==> config.mk <==
export PLATFORM = asap7
export DESIGN_NAME = gray_code_counter
export DESIGN_NICKNAME = d
export VERILOG_FILES = /design/src/rtl/gray_code_counter.sv
export SDC_FILE = /design/constraint.sdc
export NUM_CORES = 1
export LEC_CHECK = 0
export BUFFER_PORTS_ARGS = -buffer_cell BUFx2_ASAP7_75t_R
export CAP_MARGIN = 40
export CORE_MARGIN = 1.5
export CORE_UTILIZATION = 30
export CORNER = WC
export CTS_CLUSTER_SIZE = 8
export DETAILED_ROUTE_END_ITERATION = 12
export GPL_TIMING_DRIVEN = 0
export PLACE_DENSITY = 0.56
export SLEW_MARGIN = 20
export SYNTH_ARGS = -nofsm -noshare
export SYNTH_HDL_FRONTEND = slang
export SYNTH_SLANG_ARGS = --single-unit
==> constraint.sdc <==
# times in ps, capacitances in fF
create_clock -name clk_i -period 470 [get_ports clk_i]
set_clock_uncertainty 20 [all_clocks]
set_input_delay 94 -clock clk_i [delete_from_list [all_inputs] [get_ports clk_i]]
set_output_delay 94 -clock clk_i [all_outputs]
set_load 5 [all_outputs]
==> src/rtl/gray_code_counter.sv <==
// Gray-code sequence generator with a valid/ready output handshake, up/down stepping,
// synchronous load and a wrap pulse. Define GRAY_CHECK_EN to build the sticky adjacency checker.
//
// state    | meaning
// ST_IDLE  | no code offered (g_valid_o=0), waiting for en_i
// ST_VALID | g_out_o offered downstream, held until accepted
module gray_code_counter #(
  parameter int               WIDTH = 4,
  parameter logic [WIDTH-1:0] INIT  = '0
) (
  input  logic             clk_i,
  input  logic             rst_n_i,
  input  logic             en_i,
  input  logic             up_dn_i,
  input  logic             load_i,
  input  logic [WIDTH-1:0] load_bin_i,
  output logic [WIDTH-1:0] g_out_o,
  output logic             g_valid_o,
  input  logic             g_ready_i,
  output logic             tc_o,
  output logic             err_o
);

  typedef enum logic {
    ST_IDLE  = 1'b0,
    ST_VALID = 1'b1
  } state_t;

  state_t           state_q, state_d;
  logic [WIDTH-1:0] bin_q, bin_d;
  logic [WIDTH-1:0] g_out_q, g_out_d;
  logic             tc_q, tc_d;
  logic             accept;

  function automatic logic [WIDTH-1:0] to_gray(input logic [WIDTH-1:0] b);
    return b ^ (b >> 1);
  endfunction

  assign accept = (state_q == ST_VALID) & g_ready_i;

  always_comb begin
    state_d = state_q;
    bin_d   = bin_q;
    tc_d    = 1'b0;
    // A load wins over a simultaneous accept: the offered code is consumed, no step taken.
    if (load_i) begin
      bin_d   = load_bin_i;
      state_d = en_i ? ST_VALID : ST_IDLE;
    end else if (accept) begin
      if (up_dn_i) begin
        bin_d = bin_q + WIDTH'(1);
        tc_d  = &bin_q;
      end else begin
        bin_d = bin_q - WIDTH'(1);
        tc_d  = ~|bin_q;
      end
      state_d = en_i ? ST_VALID : ST_IDLE;
    end else if ((state_q == ST_IDLE) && en_i) begin
      state_d = ST_VALID;
    end
    g_out_d = to_gray(bin_d);
  end

  always_ff @(posedge clk_i or negedge rst_n_i) begin
    if (!rst_n_i) begin
      state_q <= ST_IDLE;
      bin_q   <= INIT;
      g_out_q <= to_gray(INIT);
      tc_q    <= 1'b0;
    end else begin
      state_q <= state_d;
      bin_q   <= bin_d;
      g_out_q <= g_out_d;
      tc_q    <= tc_d;
    end
  end

  assign g_out_o   = g_out_q;
  assign g_valid_o = (state_q == ST_VALID);
  assign tc_o      = tc_q;

`ifdef GRAY_CHECK_EN
  logic err_q;
  logic step_accept;

  function automatic int hamming(input logic [WIDTH-1:0] v);
    int n;
    n = 0;
    for (int i = 0; i < WIDTH; i++) n += int'(v[i]);
    return n;
  endfunction

  assign step_accept = accept & ~load_i;

  always_ff @(posedge clk_i or negedge rst_n_i) begin
    if (!rst_n_i) begin
      err_q <= 1'b0;
    end else if (step_accept && (hamming(g_out_d ^ g_out_q) != 1)) begin
      err_q <= 1'b1;
    end
  end

  assign err_o = err_q;

  a_hold_stable: assert property (@(posedge clk_i) disable iff (!rst_n_i)
    (g_valid_o && !g_ready_i && !load_i) |=> $stable(g_out_o));
`else
  assign err_o = 1'b0;
`endif

endmodule

==> results.cfg, run 1 <==
[worst_hold_path]
hold_path.class = input port to async pin

[critical_path]
worst-endpoint-required_ps = 481
cp-end-kind = register
path_buf_inv = 2
critical-path-top-delay-family = XOR/XNOR gates
cp_max_fo = 3
path_cells = INVx2 -> FAx1 -> XOR2x2 -> AND3x1 -> XNOR2x2 -> OA21x2 -> INVx2 -> XNOR2x2
minimum_setup_slack_among_reg_to_reg_paths_ps = 19
cpPeakStageDelay_ps = 100
worstSetupPathType = register to register
timing.critical_path.from_type = register
cp_data_arrival_time_ps = 462
cpMaxStageDelayCell = DFFASRHQNx1_ASAP7_75t_R

[floorplanning]
die-height_um = 8.146
core.rowCount = 18
io-pin-count = 17
die_ar_sq_um = 66.36
die_w_um = 8.146
placeableCoreArea_sq_um = 24.93
floorplan.initialDensity_pct = 31.87

[placed_design]
gpl.final_weighted_congestion = 0.4707
dpl_cell_area_sq_um = 10.37
dp_worst_setup_slack_ps = 3.105
detailed_place_hpwl_um = 107.7
dp_cells = 117
buffer_ports.inserted = 14

[route]
detail_route.vias_per_cell = 4.124
starting_drt_drc_count = 10
wl_m2_um = 50
post-route-drc-count = 0
drt-wirelength-per-cell_um = 1.050
dr.pass1.iters = 2
vias = 499
detailroute.wirelength.m3_um = 51
routed-wl-m4_um = 14
antenna_left = 0
total_wire_length_after_detailed_routing_um = 127

[layout]
fill_cells = 159
final_cell_area_sq_um = 10.66
final_net_count = 97
diodes_inserted = 0
areaGrowthSynthToFinish_pct = 34.13
final-instance-count-excl-fill = 121
share_of_final_layout_standard_cells_stronger_than_drive_strength_1_pct = 45.88
share_of_the_core_filled_with_cells_pct = 42.75

[clocking]
cts_tree = built
clk_pin_slew_worst_paths_ps = 27
ctsRootBufferMaster = BUFx2_ASAP7_75t_R
resized_after_cts = 0
cts_post_setup_buffers_inserted = 0
clkSinkCount = 9
clk_path_buf_depth = 2
cts_hold_repair.buffers = 0
insertion_delay_ps = 57
cts_buffers = 3
htreeDepth = 1

[global_routing]
globalRoute.totalOverflow = 0
vias_in_the_first_global_route = 555
global_route_wire_length_before_repair_um = 227
gr-usage-all-layers_pct = 2.705
grt_start_max_net_pins = 10

[timing]
final-max-slew-violation-count = 0
post-route-min-period_ps = 451.2
slew_headroom_pct = 80.28
final.setup.worst_slack_ps = 18.81
rsz0062_at_grt = false
max_freq_mhz = 2216
fin_worst_hold_slack_ps = 13.97
final_min_period_over_clock_period_pct = 96.00
fin_tns_setup_ps = 0
final_hold_violation_count = 0
report.final.setup_viol = 0
worst_slew_pin_tran_ps = 63.12

[yosys]
synth.area.top_cells = DFFASRHQNx1_ASAP7_75t_R 43%, XNOR2x2_ASAP7_75t_R 8.1%, NOR2x1_ASAP7_75t_R 5.5%
synth_cell_type_count = 20
yosys_warn_count = 1
synth-seq-area-share_pct = 42.94
count_of_mapped_cells_out_of_synthesis = 59
avg_cell_area_syn_sq_um = 0.1347
yosys_register_bits = 9
synth_area_sq_um = 7.946
post-synth-top-area-fraction_pct = 42.94
synthDominantAreaCellType = DFFASRHQNx1_ASAP7_75t_R

[power]
power.combinational.fraction_pct = 40.0
internal_power_uw = 35.07
seq_power_share_pct = 36.2
p_switching_uw = 18.76
ir_drop_mv = 1.982
share_clk_of_total_power_pct = 23.7
power_switching_share_pct = 34.79
power.static_leakage_nw = 91.02
finalPower_uw = 53.92
powerDensity_nw_per_um2 = 5059

[run_status]
outcome = completed

[run]
maxCapViolations = 0
==> synthesized netlist by cell type <==
| cell type | instances |
|---|---|
| OR4x1_ASAP7_75t_R | 2 |
| DFFASRHQNx1_ASAP7_75t_R | 9 |
| NAND2x1_ASAP7_75t_R | 2 |
| TIEHIx1_ASAP7_75t_R | 1 |
| INVx2_ASAP7_75t_R | 5 |
| AND3x1_ASAP7_75t_R | 1 |
| XOR2x2_ASAP7_75t_R | 1 |
| AO221x1_ASAP7_75t_R | 1 |
| INVx1_ASAP7_75t_R | 9 |
| AND2x2_ASAP7_75t_R | 3 |
| AO21x1_ASAP7_75t_R | 3 |
| TIELOx1_ASAP7_75t_R | 1 |
| XNOR2x1_ASAP7_75t_R | 2 |
| OR3x1_ASAP7_75t_R | 1 |
| OA21x2_ASAP7_75t_R | 3 |
| FAx1_ASAP7_75t_R | 1 |
| NOR2x1_ASAP7_75t_R | 5 |
| BUFx2_ASAP7_75t_R | 4 |
| XNOR2x2_ASAP7_75t_R | 4 |
| BUFx6f_ASAP7_75t_R | 1 |
==> power by group through the flow <==
stage                     Sequential (mW)  Combinational (mW)  Clock (mW)
final                              0.0195              0.0216      0.0128
after global routing               0.0197              0.0228      0.0139
after CTS                          0.0195              0.0218      0.0130
after detailed placement           0.0199              0.0217           0
after global placement             0.0199              0.0217           0
after floorplan                    0.0197              0.0174           0
==> worst register-to-register path: cells and delay by family (launching register included) <==
family / cells / stage delay, ps
compound gates: 1 / 43
flops: 1 / 100
simple gates: 1 / 39
fa+ha+maj: 1 / 35
buf+inv: 2 / 46
xor+xnor: 3 / 142
==> metal layers <==
layer	global-route usage [%]	share of wire, %	vias up
M1	-	-	206
M2	5.068	39	265
M3	4.678	40	19
M4	1.403	11	9
M5	2.356	7.9	0
M6	0	0	0
M7	0	0	-
==> sequential cells by signal, summed over array words and instances (netlist names) <==
| name | count |
|---|---|
| g_out_o | 3 |
| g_valid_o | 1 |
| tc_o | 1 |
| bin_q | 4 |
==> worst paths after layout <==
check,cells after the start,from,end
max in group asynchronous,1,rst_n_i,bin_q[2]$_DFF_PN0_
worst min register to register,2,g_valid_o$_DFFE_PN0P_,g_valid_o$_DFFE_PN0P_
worst max register to register,8,bin_q[0]$_DFF_PN0_,g_out_o[1]$_DFF_PN0_
worst min-delay path,1,rst_n_i,g_valid_o$_DFFE_PN0P_
worst max-delay path,8,bin_q[0]$_DFF_PN0_,g_out_o[1]$_DFF_PN0_
min in group clk_i,2,en_i,g_valid_o$_DFFE_PN0P_
==> final cells by class <==
class	instances	area [sq um]	share of cell area, %
multi-input combinational	29	3.324	31.19
timing repair buffer	14	1.021	9.576
clock buffer	4	0.2916	2.736
inverter	14	0.6853	6.430
buffer	5	0.4374	4.104
tap	36	1.050	9.850
tie	10	0.4374	4.104
sequential	9	3.412	32.01
==> cells by family after synthesis <==
group / Yosys count / synth area share (%)
simple gates: 14 / 15.78
xor+xnor: 7 / 14.50
flops: 9 / 42.94
other cells: 2 / 1.101
compound gates: 7 / 8.991
fa+ha+maj: 1 / 2.569
buf+inv: 19 / 14.13
==> placed cells by master, fill, tap and decap left out, types with 2 or more instances in the layout <==
master and instances:
NAND2x1_ASAP7_75t_R 2, BUFx2_ASAP7_75t_R 22, INVx2_ASAP7_75t_R 5, AND2x2_ASAP7_75t_R 3, TIEHIx1_ASAP7_75t_R 9, NOR2x1_ASAP7_75t_R 5
XNOR2x1_ASAP7_75t_R 2, OA21x2_ASAP7_75t_R 3, AO21x1_ASAP7_75t_R 3, DFFASRHQNx1_ASAP7_75t_R 9, INVx1_ASAP7_75t_R 9, OR4x1_ASAP7_75t_R 2
XNOR2x2_ASAP7_75t_R 4
(Power assumes the default switching activity.)
==> run 2, diff against run 1 <==
--- a/config.mk
+++ b/config.mk
@@ -14,6 +14,7 @@
 export DETAILED_ROUTE_END_ITERATION = 12
 export GPL_TIMING_DRIVEN = 0
 export PLACE_DENSITY = 0.56
+export RECOVER_POWER = 100
 export SLEW_MARGIN = 20
 export SYNTH_ARGS = -nofsm -noshare
 export SYNTH_HDL_FRONTEND = slang
==> results.cfg, run 2 (same netlist as run 1, synthesis figures left out) <==
[run_status]
outcome = completed

[route]
detail_route.vias_per_cell = 4.124
starting_drt_drc_count = 10
total_wire_length_after_detailed_routing_um = 127
drt-wirelength-per-cell_um = 1.050
dr.pass1.iters = 2
vias = 499
antenna_left = 0
post-route-drc-count = 0

[layout]
final-instance-count-excl-fill = 121
area.sequential_sq_um = 3.412
register_with_the_most_flip_flops = bin_q
final_cell_area_sq_um = 10.60
share_of_final_layout_standard_cells_stronger_than_drive_strength_1_pct = 44.71
fill_cells = 158
layout.cells.most_common = BUFx2_ASAP7_75t_R
largest_register_ff_count = 4
final_net_count = 97
layout_common_cells = 22 x BUFx2_ASAP7_75t_R, 10 x INVx1_ASAP7_75t_R, 9 x DFFASRHQNx1_ASAP7_75t_R, 9 x TIEHIx1_ASAP7_75t_R, 5 x NOR2x1_ASAP7_75t_R
share_of_the_core_filled_with_cells_pct = 42.51
diodes_inserted = 0
areaGrowthSynthToFinish_pct = 33.40
multiInputGateArea_sq_um = 3.324

[power]
seq_power_share_pct = 36.4
power.combinational.fraction_pct = 39.8
powerDensity_nw_per_um2 = 5061
power_switching_share_pct = 34.80
power.static_leakage_nw = 89.44
ir_drop_mv = 1.979
p_switching_uw = 18.67
finalPower_uw = 53.64
internal_power_uw = 34.88
share_clk_of_total_power_pct = 23.9

[critical_path]
timing.critical_path.from_type = register
cp-end-kind = register
cp_max_fo = 3
cpMaxStageDelayCell = DFFASRHQNx1_ASAP7_75t_R
critical-path-top-delay-family = XOR/XNOR gates
path_buf_inv = 2
worst-endpoint-required_ps = 481
path_cells = INVx2 -> FAx1 -> XOR2x2 -> AND3x1 -> XNOR2x2 -> OA21x2 -> INVx2 -> XNOR2x2
worstSetupPathType = register to register
cpPeakStageDelay_ps = 100
cp_data_arrival_time_ps = 462

[placed_design]
dp_worst_setup_slack_ps = 3.105
gpl.final_weighted_congestion = 0.4707
dp_cells = 117
buffer_ports.inserted = 14
dpl_cell_area_sq_um = 10.37
detailed_place_hpwl_um = 107.7

[clocking]
cts_tree = built
resized_after_cts = 0
cts_buffers = 3
cts_hold_repair.buffers = 0
ctsRootBufferMaster = BUFx2_ASAP7_75t_R
cts_post_setup_buffers_inserted = 0
clkSinkCount = 9
insertion_delay_ps = 57
htreeDepth = 1
clk_path_buf_depth = 2
clk_pin_slew_worst_paths_ps = 27

[worst_hold_path]
hold_path.class = input port to async pin

[timing]
fin_worst_hold_slack_ps = 13.97
slew_headroom_pct = 80.28
final_hold_violation_count = 0
final_min_period_over_clock_period_pct = 96.01
fin_tns_setup_ps = 0
post-route-min-period_ps = 451.2
final.setup.worst_slack_ps = 18.76
worst_slew_pin_tran_ps = 63.12
rsz0062_at_grt = false
report.final.setup_viol = 0
final-max-slew-violation-count = 0
max_freq_mhz = 2216

[global_routing]
vias_in_the_first_global_route = 555
grt_start_max_net_pins = 10
global_route_wire_length_before_repair_um = 227
gr-usage-all-layers_pct = 2.705
globalRoute.totalOverflow = 0

[floorplanning]
placeableCoreArea_sq_um = 24.93
floorplan.initialDensity_pct = 31.87
die-height_um = 8.146
die_w_um = 8.146
io-pin-count = 17
die_ar_sq_um = 66.36
core.rowCount = 18

[run]
maxCapViolations = 0
==> run 2: power by group through the flow <==
stage,registers (mW),clock network [mW],logic [mW]
floorplan,0.0197,0,0.0174
global placement,0.0199,0,0.0217
global route,0.0196,0.0139,0.0226
finish,0.0195,0.0128,0.0213
detailed placement,0.0199,0,0.0217
CTS,0.0195,0.0130,0.0218
==> run 2: layer usage <==
metal	wire, um	GRT usage [%]	share of wire, %
M2	51	5.068	40
M3	51	4.678	40
M4	14	1.403	11
M5	10	2.356	7.9
M6	0	0	0
M7	0	0	0
==> run 2: worst paths after layout <==
check | start | endpoint | slack (ps) | depth (start not counted)
max in group asynchronous | rst_n_i | bin_q[2]$_DFF_PN0_ | 395 | 1
hold reg to reg | g_valid_o$_DFFE_PN0P_ | g_valid_o$_DFFE_PN0P_ | 91 | 2
hold / removal | rst_n_i | g_valid_o$_DFFE_PN0P_ | 14 | 1
setup reg to reg | bin_q[0]$_DFF_PN0_ | g_out_o[1]$_DFF_PN0_ | 19 | 8
setup / recovery | bin_q[0]$_DFF_PN0_ | g_out_o[1]$_DFF_PN0_ | 19 | 8
min in group clk_i | en_i | g_valid_o$_DFFE_PN0P_ | 41 | 2
==> run 2: final cells by class <==
cell class / instances / share of cell area, %
sequential: 9 / 32.19
tap: 36 / 9.904
tie: 10 / 4.127
buffer: 5 / 3.714
timing repair buffer: 14 / 9.629
clock buffer: 4 / 2.751
inverter: 14 / 6.327
multi-input combinational: 29 / 31.36
==> run 3, diff against run 2 <==
==> constraint.sdc (replaced) <==
# times in ps, capacitances in fF
create_clock -name clk_i -period 530 [get_ports clk_i]
set_clock_uncertainty 20 [all_clocks]
set_input_delay 106 -clock clk_i [delete_from_list [all_inputs] [get_ports clk_i]]
set_output_delay 106 -clock clk_i [all_outputs]
set_load 5 [all_outputs]
==> results.cfg, run 3 (same netlist as run 1, synthesis figures left out) <==
[timing]
final_min_period_over_clock_period_pct = 88.62
final-max-slew-violation-count = 0
final_hold_violation_count = 0
fin_tns_setup_ps = 0
slew_headroom_pct = 80.28
report.final.setup_viol = 0
post-route-min-period_ps = 469.7
fin_worst_hold_slack_ps = 25.96
max_freq_mhz = 2129
worst_slew_pin_tran_ps = 63.11
rsz0062_at_grt = false

[clocking]
cts_buffers = 3
clk_pin_slew_worst_paths_ps = 27
htreeDepth = 1
ctsRootBufferMaster = BUFx2_ASAP7_75t_R
cts_tree = built
clkSinkCount = 9
cts_hold_repair.buffers = 0
resized_after_cts = 0
clk_path_buf_depth = 2
insertion_delay_ps = 57
cts_post_setup_buffers_inserted = 0

[power]
power.static_leakage_nw = 88.63
ir_drop_mv = 1.755
powerDensity_nw_per_um2 = 4488

[global_routing]
gr-usage-all-layers_pct = 2.705
grt_start_max_net_pins = 10
vias_in_the_first_global_route = 555
global_route_wire_length_before_repair_um = 227
globalRoute.totalOverflow = 0

[layout]
final_cell_area_sq_um = 10.57
layout.cells.most_common = BUFx2_ASAP7_75t_R
areaGrowthSynthToFinish_pct = 33.03
layout_common_cells = 22 x BUFx2_ASAP7_75t_R, 12 x INVx1_ASAP7_75t_R, 9 x DFFASRHQNx1_ASAP7_75t_R, 9 x TIEHIx1_ASAP7_75t_R, 5 x NOR2x1_ASAP7_75t_R
register_with_the_most_flip_flops = bin_q
diodes_inserted = 0
largest_register_ff_count = 4
share_of_final_layout_standard_cells_stronger_than_drive_strength_1_pct = 42.35
final_net_count = 97

[critical_path]
worst-endpoint-required_ps = 541
path_cells = INVx1 -> FAx1 -> XOR2x2 -> AND3x1 -> XNOR2x2 -> OA21x2 -> INVx1 -> XNOR2x2
minimum_setup_slack_among_reg_to_reg_paths_ps = 60
cp_max_fo = 3
cpPeakStageDelay_ps = 94
critical-path-top-delay-family = XOR/XNOR gates
worstSetupPathDepth = 8
r2r.worst_path.cells = 8
path_buf_inv = 2
worstSetupPathType = register to register
cpMaxStageDelayCell = DFFASRHQNx1_ASAP7_75t_R
timing.critical_path.from_type = register
cp_data_arrival_time_ps = 481
cp-end-kind = register

[route]
routed.top_layer = M5
post-route-drc-count = 0
antenna_left = 0
routed-wl-m4_um = 14
vias = 499
detail_route.vias_per_cell = 4.124
dr.pass1.iters = 2
wl_m2_um = 51
starting_drt_drc_count = 10
drt-wirelength-per-cell_um = 1.050
detailroute.wirelength.m3_um = 51
total_wire_length_after_detailed_routing_um = 127

[floorplanning]
die_ar_sq_um = 66.36
die_w_um = 8.146
placeableCoreArea_sq_um = 24.93
die-height_um = 8.146
core.rowCount = 18
io-pin-count = 17
floorplan.initialDensity_pct = 31.87

[placed_design]
gpl.final_weighted_congestion = 0.4707
buffer_ports.inserted = 14
dpl_cell_area_sq_um = 10.37
detailed_place_hpwl_um = 107.7

[run_status]
outcome = completed

[run]
maxCapViolations = 0

[worst_hold_path]
hold_path.class = input port to async pin
-- run 3: cell count changes in the layout (fill, tap and decap cells not counted) --
cell / delta
INVx1_ASAP7_75t_R: +2
INVx2_ASAP7_75t_R: -2
-- run 3: worst paths after layout --
path	from	end
setup / recovery	bin_q[0]$_DFF_PN0_	g_out_o[1]$_DFF_PN0_
hold / removal	rst_n_i	g_valid_o$_DFFE_PN0P_
setup reg to reg	bin_q[0]$_DFF_PN0_	g_out_o[1]$_DFF_PN0_
hold reg to reg	g_valid_o$_DFFE_PN0P_	g_valid_o$_DFFE_PN0P_
max in group asynchronous	rst_n_i	bin_q[2]$_DFF_PN0_
min in group clk_i	en_i	g_valid_o$_DFFE_PN0P_
-- run 3: final cells by class --
cell class	count	area, sq um
multi-input cells	29	3.324
fillers	160	14.36
inverters	14	0.6415
repair buffers	14	1.021
plain buffers	5	0.3937
clock buffers	4	0.2916
tie cells	10	0.4374
flip-flops and latches	9	3.412
well taps	36	1.050
-- run 3: per-layer routing --
layer,up-vias,global-route usage (%)
M1,206,-
M2,265,5.068
M3,19,4.678
M4,9,1.403
M5,0,2.356
M6,0,0
M7,-,0
-- run 3: per-stage QoR --
step / util [%] / std cells / setup WS (ps) / total power, mW
global placement: 41.58 / 117 / 50.60 / 0.03686
finish: 42.40 / 121 / 60.33 / 0.04744
global route: 42.40 / 121 / 44.20 / 0.04962
floorplan: - / 67 / 87.60 / 0.03289
detailed placement: 41.58 / 117 / 51.11 / 0.03693
CTS: 42.75 / 121 / 75.94 / 0.04821
-- run 3: power by group --
| group | internal (mW) | switching [mW] |
|---|---|---|
| combinational | 0.00884 | 0.00994 |
| sequential | 0.0161 | 0.00110 |
| clock | 0.00593 | 0.00542 |
